**src/rtl/noc_pkg.sv**
```systemverilog
// NoC packet layout, classification constants and the filter receiver state
// type shared by the filter receive path.
package noc_pkg;

    localparam int PKT_W    = 32;
    localparam int RSVD_BIT = 31;
    localparam int TYPE_LSB = 29;
    localparam int TYPE_W   = 2;
    localparam int DST_LSB  = 21;
    localparam int DST_W    = 8;
    localparam int IDX_LSB  = 13;
    localparam int IDX_W    = 8;
    localparam int DATA_LSB = 0;
    localparam int DATA_W   = 13;

    localparam logic [TYPE_W-1:0] PKT_TYPE_FILTER = 2'b00;

    typedef struct packed {
        logic              rsvd;
        logic [TYPE_W-1:0] pkt_type;
        logic [DST_W-1:0]  dst;
        logic [IDX_W-1:0]  idx;
        logic [DATA_W-1:0] data;
    } noc_pkt_t;

    typedef enum logic {
        ST_LOAD  = 1'b0,
        ST_DRAIN = 1'b1
    } rx_state_e;

    function automatic noc_pkt_t unpack_pkt(input logic [PKT_W-1:0] raw);
        noc_pkt_t p;
        p.rsvd     = raw[RSVD_BIT];
        p.pkt_type = raw[TYPE_LSB +: TYPE_W];
        p.dst      = raw[DST_LSB +: DST_W];
        p.idx      = raw[IDX_LSB +: IDX_W];
        p.data     = raw[DATA_LSB +: DATA_W];
        return p;
    endfunction

endpackage

```
**src/rtl/filter_pkt_decode.sv**
```systemverilog
// Combinational unpack and hit/err classification of an inbound NoC packet.
// Header checking (type/dst) is compiled in only with PE_FILTER_RX_PKT_CHECK_EN.
module filter_pkt_decode
    import noc_pkg::*;
#(
    parameter int         WIDTH_F = 5,
    parameter logic [7:0] PE_ADDR = 8'd0
) (
    input  logic [PKT_W-1:0]  pkt_data,
    output logic [2:0]        pkt_idx,
    output logic [DATA_W-1:0] pkt_payload,
    output logic              hit,
    output logic              err
);

    localparam logic [IDX_W-1:0] IDX_LIMIT = IDX_W'(WIDTH_F);

    noc_pkt_t pkt;
    logic     idx_ok;

    always_comb begin
        pkt         = unpack_pkt(pkt_data);
        idx_ok      = (pkt.idx < IDX_LIMIT);
        pkt_idx     = pkt.idx[2:0];
        pkt_payload = pkt.data;
    end

`ifdef PE_FILTER_RX_PKT_CHECK_EN
    logic hdr_ok;
    assign hdr_ok = (pkt.pkt_type == PKT_TYPE_FILTER) && (pkt.dst == PE_ADDR);
    assign hit    = idx_ok && hdr_ok;
    assign err    = !hit;
`else
    // Header fields are ignored; out-of-range indices are dropped silently.
    assign hit = idx_ok;
    assign err = 1'b0;
`endif

endmodule

```
**src/rtl/pe_filter_rx.sv**
```systemverilog
// PE filter-row receiver: collects WIDTH_F weights from NoC packets, then drains
// them in index order to the MAC. Packet checking via PE_FILTER_RX_PKT_CHECK_EN.
module pe_filter_rx
    import noc_pkg::*;
#(
    parameter int         WIDTH_DATA = 13,
    parameter int         WIDTH_F    = 5,
    parameter logic [7:0] PE_ADDR    = 8'd0
) (
    input  logic                  clk,
    input  logic                  rst_n,
    input  logic                  pkt_valid,
    output logic                  pkt_ready,
    input  logic [PKT_W-1:0]      pkt_data,
    output logic                  w_valid,
    input  logic                  w_ready,
    output logic [WIDTH_DATA-1:0] w_data,
    output logic [2:0]            w_idx,
    output logic                  row_loaded,
    output logic [7:0]            row_cnt,
    output logic                  err_pulse
);

    localparam logic [2:0]         K_LAST    = 3'(WIDTH_F - 1);
    localparam logic [WIDTH_F-1:0] MASK_FULL = '1;

    rx_state_e             state_reg, state_next;
    logic [WIDTH_F-1:0]    mask_reg, mask_next;
    logic [WIDTH_F-1:0]    wr_sel;
    logic [WIDTH_DATA-1:0] wbuf_reg [WIDTH_F];
    logic [2:0]            k_reg, k_next;
    logic [7:0]            row_cnt_reg, row_cnt_next;
    logic                  row_loaded_reg, row_loaded_next;
    logic                  err_pulse_reg, err_pulse_next;

    logic [2:0]            dec_idx;
    logic [DATA_W-1:0]     dec_payload;
    logic                  dec_hit;
    logic                  dec_err;
    logic [WIDTH_DATA-1:0] wr_value;
    logic                  pkt_fire;
    logic                  wr_en;
    logic                  w_fire;

    filter_pkt_decode #(
        .WIDTH_F (WIDTH_F),
        .PE_ADDR (PE_ADDR)
    ) u_decode (
        .pkt_data    (pkt_data),
        .pkt_idx     (dec_idx),
        .pkt_payload (dec_payload),
        .hit         (dec_hit),
        .err         (dec_err)
    );

    generate
        if (WIDTH_DATA > DATA_W) begin : g_pad
            assign wr_value = {{(WIDTH_DATA - DATA_W){1'b0}}, dec_payload};
        end else if (WIDTH_DATA == DATA_W) begin : g_same
            assign wr_value = dec_payload;
        end else begin : g_trunc
            assign wr_value = dec_payload[WIDTH_DATA-1:0];
        end
    endgenerate

    // One-hot write select shared by the buffer and the fill mask.
    genvar gi;
    generate
        for (gi = 0; gi < WIDTH_F; gi++) begin : g_sel
            assign wr_sel[gi] = wr_en && (dec_idx == 3'(gi));
        end
    endgenerate

    // Reset gates pkt_ready so nothing is accepted while rst_n is low.
    assign pkt_ready = rst_n && (state_reg == ST_LOAD);
    assign pkt_fire  = pkt_valid && pkt_ready;
    assign wr_en     = pkt_fire && dec_hit;
    assign w_valid   = (state_reg == ST_DRAIN);
    assign w_fire    = w_valid && w_ready;

    always_comb begin
        state_next      = state_reg;
        mask_next       = mask_reg;
        k_next          = k_reg;
        row_cnt_next    = row_cnt_reg;
        row_loaded_next = 1'b0;
        err_pulse_next  = pkt_fire && dec_err;
        case (state_reg)
            ST_LOAD: begin
                mask_next = mask_reg | wr_sel;
                if (mask_next == MASK_FULL) begin
                    state_next      = ST_DRAIN;
                    row_loaded_next = 1'b1;
                end
            end
            ST_DRAIN: begin
                if (w_fire) begin
                    if (k_reg == K_LAST) begin
                        k_next       = 3'd0;
                        mask_next    = '0;
                        row_cnt_next = row_cnt_reg + 8'd1;
                        state_next   = ST_LOAD;
                    end else begin
                        k_next = k_reg + 3'd1;
                    end
                end
            end
            default: state_next = ST_LOAD;
        endcase
    end

    always_ff @(posedge clk) begin
        if (!rst_n) begin
            state_reg      <= ST_LOAD;
            mask_reg       <= '0;
            k_reg          <= 3'd0;
            row_cnt_reg    <= 8'd0;
            row_loaded_reg <= 1'b0;
            err_pulse_reg  <= 1'b0;
        end else begin
            state_reg      <= state_next;
            mask_reg       <= mask_next;
            k_reg          <= k_next;
            row_cnt_reg    <= row_cnt_next;
            row_loaded_reg <= row_loaded_next;
            err_pulse_reg  <= err_pulse_next;
        end
    end

    always_ff @(posedge clk) begin
        if (!rst_n) begin
            for (int i = 0; i < WIDTH_F; i++) begin
                wbuf_reg[i] <= '0;
            end
        end else begin
            for (int i = 0; i < WIDTH_F; i++) begin
                if (wr_sel[i]) begin
                    wbuf_reg[i] <= wr_value;
                end
            end
        end
    end

    assign w_data     = wbuf_reg[k_reg];
    assign w_idx      = k_reg;
    assign row_loaded = row_loaded_reg;
    assign row_cnt    = row_cnt_reg;
    assign err_pulse  = err_pulse_reg;

endmodule

```
**config.mk**
```make
export PLATFORM = ihp-sg13g2
export DESIGN_NAME = pe_filter_rx
export DESIGN_NICKNAME = d
export VERILOG_FILES = /design/src/rtl/noc_pkg.sv /design/src/rtl/filter_pkt_decode.sv /design/src/rtl/pe_filter_rx.sv
export SDC_FILE = /design/constraint.sdc
export NUM_CORES = 1
export LEC_CHECK = 0
export BUFFER_PORTS_ARGS = -buffer_cell sg13g2_buf_2
export CAP_MARGIN = 25
export CORE_AREA = 20 20 143 134
export CTS_BUF_LIST = sg13g2_buf_16
export DETAILED_ROUTE_END_ITERATION = 8
export DIE_AREA = 0 0 163 154
export GPL_ROUTABILITY_DRIVEN = 0
export PLACE_DENSITY = 0.79
export SYNTH_ARGS = -nofsm -noshare
export SYNTH_HDL_FRONTEND = slang
export SYNTH_SLANG_ARGS = --single-unit
```
**constraint.sdc**
```tcl
create_clock -name clk -period 1.9 [get_ports clk]
set_input_delay 0.095 -clock clk [delete_from_list [all_inputs] [get_ports clk]]
set_output_delay 0.095 -clock clk [all_outputs]
set_load 0.005 [all_outputs]
```
# Word level (Yosys, flattened, before mapping)
# Memory sizes are Yosys's and may differ from the RTL's. A register that Yosys moved wholly into a read port is not among the register bits.
# Cells that the tools add are included.
# classes
add_sub_neg	2
n_lt_le_gt_ge	1
n_eq_ne	8
muxes	31
bitwise_logic	8
reduce_logical	14
# ops
operator	n
13-bit two-way mux	5
1-bit two-way mux	19
5-bit two-way mux	2
5-bit case mux with 2 select lines	1
1-bit logical AND	9
3-bit two-way mux	3
8-bit by 1-bit adder with 8-bit output (second input constant)	1
8-bit by 3-bit less-than comparator with 1-bit output (second input constant)	1
3-bit by 2-bit equality test with 1-bit output (second input constant)	2
3-bit equality test (second input constant)	2
5-bit equality test (second input constant)	1
1-bit bitwise OR	5
5-bit bitwise OR	1
2-bit by 1-bit inequality test with 1-bit output (second input constant)	2
2-bit AND reduction	2
3-bit by 1-bit adder with 3-bit output (second input constant)	1
3-bit by 1-bit equality test with 1-bit output (second input constant)	1
3-bit zero test	1
3-bit AND reduction	1
1-bit NOT	2
1-bit case mux with 2 select lines	1
2-bit OR reduction	1
# totals
register_bits	18
ramBits	65
word_cells	70
n_memories	1
# mem_list
memory	depth	word_bits	read_ports	rd_clocked_by_memory_dff	wr	line_no	rtl
wbuf_reg	5	13	1	1	5	pe_filter_rx.sv:30	logic [WIDTH_DATA-1:0] wbuf_reg [WIDTH_F];

# Longest topological paths before layout
# Gate-level depths: netlist (run 1).
# logic_depth
word_depth	9
ltp_mapped	7

# Hierarchy
# Synthesis (run 1) repeated with hierarchy kept, for this count alone.
# unflattened
hier_cells	370
area_unflattened_um2	7812.3
# modules_own_cells
mod	n_inst	cells_each	area_per_inst_um2	seq_area_each_um2
pe_filter_rx	1	348	7632.7	4262.0
filter_pkt_decode	1	22	179.6	0.0

# Worst setup path after synthesis (run 1)
# No wires, ideal clock.
# synth_timing
kind	reg2reg
from	register state_reg (netlist: w_valid)
to	register row_cnt_reg[6] (netlist: row_cnt[6])
arrival_ps	979
slack_ps	795
stages_incl_launch_ff	6
path_buffers	0
synth_period_minus_slack_ps	1105
path_cell_list	dfrbpq_1 > nand2_2 > nor4_2 > nand4_1 > or3_1 > a21oi_1
# synth_between
elab_chain_len	2
# synth_rtl
item	line_no	rtl
start, declared	pe_filter_rx.sv:27	rx_state_e state_reg, state_next;
start signal, assigned	pe_filter_rx.sv:121	state_reg <= state_next;
1-bit logical AND	pe_filter_rx.sv:79	assign w_fire = w_valid && w_ready;
3-bit AND reduction (no line) (*)	n/a	
end signal, assigned	pe_filter_rx.sv:124	row_cnt_reg <= row_cnt_next;
end, declared	pe_filter_rx.sv:32	logic [7:0] row_cnt_reg, row_cnt_next;
# Every way passes the cells marked *; elsewhere a longest branch is shown, timed or not.
# A chain may end at the register's enable or synchronous reset.

==> results of run 1 <==
## Yosys cell counts (all sizes together), types with 2 or more instances
| master | n |
|---|---|
| and4 | 3 |
| nand2 | 83 |
| nand3 | 6 |
| mux4 | 13 |
| xnor2 | 5 |
| nor3 | 2 |
| xor2 | 3 |
| nand2b | 2 |
| inv | 33 |
| a21oi | 15 |
| a21o | 3 |
| a22oi | 13 |
| buf | 20 |
| nand4 | 2 |
| nor2 | 11 |
| and2 | 6 |
| nor2b | 7 |
| dfrbpq | 86 |
| nand3b | 2 |
| o21ai | 74 |
| or3 | 2 |
| nor4 | 2 |
## stage by stage
step,hold WS (ps),worst slack (ps)
5_1_grt,54.7,288
3_5_place_dp,276,404
2_1_floorplan,182,795
4_1_cts,56.9,377
6_report,67.1,376
3_3_place_gp,271,451
## path summary, 6_finish.rpt
check	depth (start not counted)	slack (ps)	startpoint	endpoint
max	7	380	w_valid$_SDFF_PN0_	wbuf_reg[4][0]$_DFFE_PP_
min	2	70	rst_n	row_cnt[2]$_SDFFE_PN0P_
max reg2reg	7	380	w_valid$_SDFF_PN0_	wbuf_reg[4][0]$_DFFE_PP_
min reg2reg	2	280	wbuf_reg[2][6]$_DFFE_PP_	wbuf_reg[2][6]$_DFFE_PP_
## per-layer routing
layer   vias to the layer above  GRT usage [%]  share of wire [%]
Metal1                     1667              -                  -
Metal3                       87           10.4                 39
Metal2                     1418           20.6                 59
Metal5                        -              0                  0
Metal4                        0          0.145                2.6
## cells by family after synthesis
group / after synthesis / synth area share (%)
other: 2 / 0.198
AND/OR/NAND/NOR: 129 / 14.7
flip-flops: 86 / 57.4
multiplexers: 13 / 6.74
buffers and inverters: 53 / 5.81
XOR/XNOR: 8 / 1.58
AO/OA/AOI/OAI: 105 / 13.7
## power by group through the flow
stage	clock network, W	registers [W]	logic [W]
4_1_cts	0.00190	0.00246	0.0000955
3_3_place_gp	0	0.00248	0.0000933
5_1_grt	0.00196	0.00246	0.000113
3_5_place_dp	0	0.00248	0.0000944
2_1_floorplan	0	0.00248	0.0000600
6_report	0.00188	0.00246	0.000101
## final cells by class
type | count | share of cell area (%)
clock buffers | 17 | 8.40
clock inverters | 10 | 0.593
inverters | 33 | 1.96
multi-input cells | 255 | 29.3
flip-flops and latches | 86 | 45.9
tie cells | 87 | 6.88
repair buffers | 75 | 6.98
==> flow_metrics.py, run 1 <==
metrics = {
    "final_layout": {
        "diodes": 0,
        "final_cells": 563,
        "multiInputGateArea_um2": 2690,
        "fin_util_pct": 68.4,
        "syn2layout_area_growth_pct": 25.0,
        "seqCellArea_um2": 4210,
        "final_cell_mix": "dfrbpq_1 (86), tiehi (86), nand2_1 (82), o21ai_1 (74), buf_2 (53)",
        "filler_cell_count": 632,
        "final_nets": 591,
        "fin_area_um2": 9180,
        "layout-drive-gt1-share_pct": 13.9,
        "largest_reg_flops": 65,
    },
    "sta": {
        "max_freq_mhz": 656,
        "max_slew_margin_pct": 80.3,
        "min_period_over_period_pct": 80.2,
        "report.final.slew_viol_count": 0,
        "clock_skew_ps": 9.22,
        "hold_violations": 0,
        "rsz0062_at_grt": "false",
        "fin_setup_tns_ps": 0,
        "drv_fanout": 1,
        "worst_pin_slew_ps": 495,
        "finalSetupViolations": 0,
        "min_period_ps": 1520,
    },
    "die": {
        "fp.dieW_um": 163,
        "dieArea_um2": 25100,
        "core_area_um2": 13400,
        "dieHeight_um": 154,
        "io_pins": 64,
        "initial_utilization_pct": 54.7,
        "rows": 29,
        "tap_cells": 0,
    },
    "logic_synthesis": {
        "synth_area_leaders": "dfrbpq_1 (57%), o21ai_1 (9.1%), nand2_1 (8.1%)",
        "synthFlopType": "dfrbpq_1",
        "avgSynthCellArea_um2": 18.5,
        "seq_area_frac_synth_pct": 57.4,
        "synth_area_um2": 7340,
        "synth_seq_cells": 86,
        "synth_largest_area_cell": "dfrbpq_1",
        "netlist_instances": 396,
        "ys_types": 32,
        "synth_top_area_share_pct": 57.4,
        "synth_warnings": 4,
    },
    "drt": {
        "metal4_length_um": 354,
        "metal2Wirelength_mm": 7.86,
        "wl_metal3_mm": 5.18,
        "drt_iter0_markers": 116,
        "drt_first_pass_iters": 4,
        "ant_nets": 0,
        "viasPerCell": 5.63,
        "vias": 3172,
        "wire_per_inst_um": 23.8,
        "drc": 0,
        "wirelength_mm": 13.4,
    },
    "power": {
        "internal-power_w": 0.00379,
        "pwr-share-clk_pct": 42.3,
        "seqPwrFrac_pct": 55.5,
        "p_per_area_nw_per_um2": 483,
        "switching_power_w": 0.000645,
        "leakage_nw": 321,
        "peakVddDrop_v": 0.00479,
        "total_power_w": 0.00444,
        "p_sw_share_pct": 14.5,
        "combPwrFrac_pct": 2.3,
    },
    "critical_path": {
        "path_class": "flop to flop",
        "worst_setup_path_start_kind": "flop",
        "cp_top_family": "simple AND/OR/NAND/NOR gates",
        "critPathMaxStageDelay_ps": 260,
        "cp.required_ps": 1970,
        "arrival_ps": 1590,
        "end_kind": "flop",
        "path_buf_inv": 2,
        "slowest_stage": "a21oi_1",
        "path_max_fanout": 7,
        "path_cells": "nor2b_2 -> and4_1 -> buf_1 -> a21oi_1 -> buf_2 -> nand2_1 -> o21ai_1",
    },
    "clock_network": {
        "insertion_delay_ps": 220,
        "cts_resized": 0,
        "htreeDepth": 4,
        "clk_pin_slew_ps": 20,
        "clock-sinks": 86,
        "cts_tree": "done",
        "postCtsSetupBuffers": 0,
        "cts-root-buf": "buf_16",
        "cts_hold_buf": 0,
        "numCtsBuffers": 17,
        "cts_buffer_depth": 2,
    },
    "global_route": {
        "grt_pass1_wl_mm": 21.1,
        "grt_max_degree": 17,
        "antenna_found_initial": 0,
        "overflow": 0,
        "grt_use_total_pct": 7.48,
        "grt_pass1_vias": 3205,
    },
    "outcome": {
        "violations": "max-fanout violations",
        "outcome": "finished with violations",
    },
    "placement": {
        "place_hpwl_mm": 9.97,
        "place_area_um2": 8360,
        "place_inst": 536,
        "portBuffers": 51,
    },
    "run": {
        "cap_viol_max_count": 0,
    },
    "hold_path": {
        "hp-class": "input pin to flop",
    },
}
Power figures use the tool's default switching activity.
==> run 2: changes to the inputs <==
--- a/config.mk
+++ b/config.mk
@@ -7,12 +7,12 @@
 export LEC_CHECK = 0
 export BUFFER_PORTS_ARGS = -buffer_cell sg13g2_buf_2
 export CAP_MARGIN = 25
-export CORE_AREA = 20 20 143 134
+export CORE_AREA = 20 20 148 138
 export CTS_BUF_LIST = sg13g2_buf_16
 export DETAILED_ROUTE_END_ITERATION = 8
-export DIE_AREA = 0 0 163 154
+export DIE_AREA = 0 0 168 158
 export GPL_ROUTABILITY_DRIVEN = 0
-export PLACE_DENSITY = 0.79
+export PLACE_DENSITY = 0.77
 export SYNTH_ARGS = -nofsm -noshare
 export SYNTH_HDL_FRONTEND = slang
 export SYNTH_SLANG_ARGS = --single-unit
==> constraint.sdc (replaced) <==
create_clock -name clk -period 1.4 [get_ports clk]
set_input_delay 0.07 -clock clk [delete_from_list [all_inputs] [get_ports clk]]
set_output_delay 0.07 -clock clk [all_outputs]
set_load 0.005 [all_outputs]
==> run 2 against run 1 <==
The flow still finishes with violations (max-fanout violations); non-clock buffer count increased by 13; die area increased by 5.7%; wire length increased by 0.42%; critical path depth decreased by 1; flip-flop and latch count unchanged; total power increased by 36%; clock-buffer cell count unchanged; largest cell class unchanged; largest power group unchanged.
==> flow_metrics.py, run 2 (synthesized netlist as in run 1, its figures left out) <==
metrics = {
    "die": {
        "rows": 30,
        "tap_cells": 0,
        "fp.dieW_um": 168,
        "dieHeight_um": 158,
        "dieArea_um2": 26500,
        "initial_utilization_pct": 50.7,
        "core_area_um2": 14500,
        "io_pins": 64,
    },
    "sta": {
        "fin_hold_ws_ps": 48.1,
        "max_freq_mhz": 766,
        "finalSetupViolations": 0,
        "rsz0062_at_grt": "false",
        "clock_skew_ps": 3.91,
        "worst_pin_slew_ps": 242,
        "hold_violations": 0,
        "worst_slack_ps": 95.4,
        "fin_setup_tns_ps": 0,
        "min_period_ps": 1300,
        "report.final.slew_viol_count": 0,
        "min_period_over_period_pct": 93.2,
        "drv_fanout": 1,
        "max_slew_margin_pct": 90.3,
    },
    "hold_path": {
        "hp-class": "input pin to flop",
    },
    "critical_path": {
        "path_class": "flop to primary output",
        "end_kind": "primary output",
        "crit-reg2reg-launch": "w_valid$_SDFF_PN0_",
        "slowest_stage": "dfrbpq_1",
        "r2r_setup_slack_ps": 190,
        "path_buf_inv": 4,
        "path_cells": "buf_8 -> nor3_1 -> buf_1 -> a22oi_1 -> inv_1 -> buf_2",
        "r2r_cells": 6,
        "critPathCapture": "w_data[9]",
        "cp.required_ps": 1330,
        "r2r-end": "wbuf_reg[1][6]$_DFFE_PP_",
        "path_max_fanout": 8,
        "cp_top_family": "buffers and inverters",
        "critPathMaxStageDelay_ps": 250,
        "arrival_ps": 1230,
        "worst_setup_path_start_kind": "flop",
        "cp.depth": 6,
    },
    "global_route": {
        "overflow": 0,
        "grt_pass1_vias": 3308,
        "grt_pass1_wl_mm": 21.3,
        "grt_max_degree": 17,
        "grt_use_total_pct": 7.17,
        "busiest_layer": "Metal2",
        "antenna_found_initial": 0,
        "use_metal4_pct": 0,
        "globalRoutemetal3Util_pct": 10.1,
        "grt_use_metal2_pct": 20.0,
    },
    "drt": {
        "wire_per_inst_um": 23.3,
        "metal2Wirelength_mm": 7.74,
        "wirelength_mm": 13.4,
        "viasPerCell": 5.49,
        "wl_metal3_mm": 5.16,
        "vias": 3161,
        "ant_nets": 0,
        "drc": 0,
        "drt_first_pass_iters": 4,
        "drt_iter0_markers": 162,
        "metal4_length_um": 538,
    },
    "placement": {
        "portBuffers": 51,
        "place_hpwl_mm": 10.4,
        "place_ws_ps": 175,
        "place_inst": 549,
    },
    "clock_network": {
        "insertion_delay_ps": 210,
        "clk_pin_slew_ps": 20,
        "postCtsSetupBuffers": 0,
        "cts-root-buf": "buf_16",
        "cts_hold_buf": 0,
        "clock-sinks": 86,
        "numCtsBuffers": 17,
        "htreeDepth": 4,
        "cts_buffer_depth": 2,
        "cts_tree": "done",
        "cts_resized": 0,
    },
    "power": {
        "peakVddDrop_v": 0.0167,
        "p_per_area_nw_per_um2": 644,
        "leakage_nw": 381,
    },
    "final_layout": {
        "final_nets": 604,
        "syn2layout_area_growth_pct": 27.2,
        "final_cell_mix": "dfrbpq_1 (86), tiehi (86), nand2_1 (82), o21ai_1 (74), buf_2 (56)",
        "largest_reg_flops": 65,
        "layout-drive-gt1-share_pct": 15.1,
        "final_cells": 576,
        "diodes": 0,
    },
    "outcome": {
        "violations": "max-fanout violations",
        "outcome": "finished with violations",
    },
    "run": {
        "cap_viol_max_count": 0,
    },
}
==> run 2: changes by cell type in the layout (fill, tap and decap cells not counted), sizes merged <==
cell  delta
buf     +13
==> run 2: stage by stage <==
step / power, W / area, um2 / utilization [%]
after global routing: 0.00615 / 9340 / 64.5
after floorplan: 0.00345 / 7960 / -
after CTS: 0.00604 / 9340 / 64.5
after detailed placement: 0.00350 / 8520 / 58.8
after global placement: 0.00350 / 8520 / 58.8
final: 0.00601 / 9340 / 64.5
==> run 2: final cells by class <==
cell class	count	area, um2
inverter	33	180
clock inverter	10	54.4
tie	87	631
timing repair buffer	88	802
clock buffer	17	771
multi-input combinational	255	2690
fill	699	5140
sequential	86	4210
==> run 2: routing by layer <==
layer	vias to the layer above	part of all wire, %
Metal1	1697	-
Metal2	1385	58
Metal3	79	38
Metal4	0	4.0
Metal5	-	0
==> run 2: worst min path at each step <==
| stage | start | to | slack [ps] | cells past startpoint |
|---|---|---|---|---|
| after floorplan | rst_n | row_cnt[2]$_SDFFE_PN0P_ | 160 | 1 |
| after global placement | rst_n | row_cnt[2]$_SDFFE_PN0P_ | 260 | 2 |
| after detailed placement | rst_n | row_cnt[2]$_SDFFE_PN0P_ | 260 | 2 |
| after CTS | rst_n | row_cnt[2]$_SDFFE_PN0P_ | 30 | 2 |
| after global routing | rst_n | row_cnt[2]$_SDFFE_PN0P_ | 50 | 2 |
| final | rst_n | row_cnt[2]$_SDFFE_PN0P_ | 50 | 2 |
==> run 2: power by group <==
part	switching, W	total (W)	internal [W]
clock	0.000761	0.00253	0.00177
combinational	0.0000995	0.000142	0.0000425
sequential	0.00000199	0.00334	0.00334
total	0.000862	0.00601	0.00515
==> run 3: changes to the inputs <==
--- a/config.mk
+++ b/config.mk
@@ -13,6 +13,7 @@
 export DIE_AREA = 0 0 168 158
 export GPL_ROUTABILITY_DRIVEN = 0
 export PLACE_DENSITY = 0.77
+export RECOVER_POWER = 100
 export SYNTH_ARGS = -nofsm -noshare
 export SYNTH_HDL_FRONTEND = slang
 export SYNTH_SLANG_ARGS = --single-unit
==> run 3 against run 2 <==
First-iteration DRC count fell by 1.9%; wire length is essentially flat; the flow still finishes with violations (max-fanout violations); die area is the same; combinational power is essentially flat; hold slack is essentially flat; final cell count unchanged; clock skew decreased by 0.73 ps; worst setup slack got worse by 1.4 ps; critical path type unchanged; largest power group unchanged; fmax decreased by 0.11%; cell area shrank 0.78%; critical path depth did not move.
==> flow_metrics.py, run 3 (synthesized netlist as in run 1, its figures left out) <==
metrics = {
    "outcome": {
        "outcome": "finished with violations",
        "violations": "max-fanout violations",
    },
    "clock_network": {
        "postCtsSetupBuffers": 0,
        "cts_hold_buf": 0,
        "clk_pin_slew_ps": 20,
        "cts-root-buf": "buf_16",
        "htreeDepth": 4,
        "insertion_delay_ps": 210,
        "cts_resized": 0,
        "numCtsBuffers": 17,
        "clock-sinks": 86,
        "cts_tree": "done",
        "cts_buffer_depth": 2,
    },
    "hold_path": {
        "hold_path_end": "row_cnt[2]$_SDFFE_PN0P_",
        "hp-start": "rst_n",
        "hold_path_depth": 2,
        "hp-class": "input pin to flop",
    },
    "die": {
        "core_area_um2": 14500,
        "dieHeight_um": 158,
        "dieArea_um2": 26500,
        "rows": 30,
        "tap_cells": 0,
        "fp.dieW_um": 168,
        "initial_utilization_pct": 50.7,
        "io_pins": 64,
    },
    "sta": {
        "max_freq_mhz": 766,
        "min_period_ps": 1310,
        "rsz0062_at_grt": "false",
        "clock_skew_ps": 3.18,
        "max_slew_margin_pct": 86.1,
        "worst_pin_slew_ps": 349,
        "hold_violations": 0,
        "min_period_over_period_pct": 93.3,
        "report.final.slew_viol_count": 0,
        "fin_setup_tns_ps": 0,
        "drv_fanout": 1,
        "fin_hold_ws_ps": 47.9,
        "finalSetupViolations": 0,
    },
    "critical_path": {
        "arrival_ps": 1240,
        "r2r_setup_slack_ps": 140,
        "r2r-end": "wbuf_reg[2][6]$_DFFE_PP_",
        "path_class": "flop to primary output",
        "end_kind": "primary output",
        "path_max_fanout": 8,
        "cp.required_ps": 1330,
        "slowest_stage": "dfrbpq_1",
        "r2r_cells": 5,
        "path_cells": "buf_8 -> nor3_1 -> buf_1 -> a22oi_1 -> inv_1 -> buf_2",
        "crit-reg2reg-launch": "w_valid$_SDFF_PN0_",
        "critPathMaxStageDelay_ps": 250,
        "worst_setup_path_start_kind": "flop",
    },
    "final_layout": {
        "largest_reg_flops": 65,
        "diodes": 0,
        "final_cell_mix": "dfrbpq_1 (86), tiehi (86), nand2_1 (83), o21ai_1 (74), buf_1 (53)",
        "syn2layout_area_growth_pct": 26.2,
        "final_cells": 576,
        "final_nets": 604,
        "layout-drive-gt1-share_pct": 9.72,
    },
    "drt": {
        "ant_nets": 0,
        "wire_per_inst_um": 23.3,
        "vias": 3162,
        "viasPerCell": 5.49,
        "wirelength_mm": 13.4,
        "drc": 0,
        "drt_iter0_markers": 159,
        "drt_first_pass_iters": 4,
    },
    "global_route": {
        "grt_pass1_wl_mm": 21.3,
        "use_metal4_pct": 0,
        "grt_pass1_vias": 3308,
        "grt_use_metal2_pct": 20.0,
        "overflow": 0,
        "grt_max_degree": 17,
        "antenna_found_initial": 0,
        "globalRoutemetal3Util_pct": 10.1,
        "grt_use_total_pct": 7.17,
        "busiest_layer": "Metal2",
    },
    "power": {
        "total_power_w": 0.00601,
        "pwr-share-clk_pct": 42.1,
        "peakVddDrop_v": 0.0167,
        "p_per_area_nw_per_um2": 648,
        "seqPwrFrac_pct": 55.6,
        "combPwrFrac_pct": 2.3,
        "p_sw_share_pct": 14.3,
        "internal-power_w": 0.00515,
        "switching_power_w": 0.000861,
        "leakage_nw": 382,
    },
    "run": {
        "cap_viol_max_count": 0,
    },
    "placement": {
        "place_hpwl_mm": 10.4,
        "place_inst": 549,
        "portBuffers": 51,
    },
}
## run 3: worst max-delay path by stage
stage	start	to	slack (ps)	depth (start not counted)
final	flop	w_data[9]	90	6
after global routing	w_valid$_SDFF_PN0_	wbuf_reg[3][9]$_DFFE_PP_	6	6
after CTS	flop	w_data[9]	50	6
after detailed placement	pkt_data[18]	wbuf_reg[1][6]$_DFFE_PP_	170	7
after global placement	pkt_data[18]	wbuf_reg[0][5]$_DFFE_PP_	210	7
after floorplan	w_valid$_SDFF_PN0_	row_cnt[6]$_SDFFE_PN0P_	290	5
## run 3: metal layers
layer	part of all wire, %	wire length (um)
Metal2	58	7760
Metal4	4.2	563
Metal3	38	5110
Metal5	0	0
## run 3: worst max-delay path, delay by kind of cell, from the launching register on
family                 cells  cell delay (ps)
and+or+nand+nor            1              130
buffers and inverters      4              500
DFF                        1              250
AOI/OAI and AO/OA          1              140
## run 3: layout make-up
| class | instances | area, um2 |
|---|---|---|
| fillers | 711 | 5210 |
| flip-flops and latches | 86 | 4210 |
| inverters | 33 | 180 |
| clock buffers | 17 | 771 |
| multi-input cells | 255 | 2670 |
| clock inverters | 10 | 54.4 |
| tie cells | 87 | 631 |
| repair buffers | 88 | 748 |
## run 3: per-stage QoR
step                      instance area, um2  setup WS, ps  util, %
after floorplan                         7960           295        -
after global placement                  8520           205     58.8
after detailed placement                8520           175     58.8
after CTS                               9340          53.9     64.5
after global routing                    9270          6.18     64.0
final                                   9270          93.9     64.0
## run 3: power by group through the flow
stage / registers [W] / logic [W] / clock network, W
after floorplan: 0.00337 / 0.0000815 / 0
after global placement: 0.00337 / 0.000134 / 0
after detailed placement: 0.00337 / 0.000136 / 0
after CTS: 0.00334 / 0.000137 / 0.00256
after global routing: 0.00334 / 0.000157 / 0.00265
final: 0.00334 / 0.000139 / 0.00253
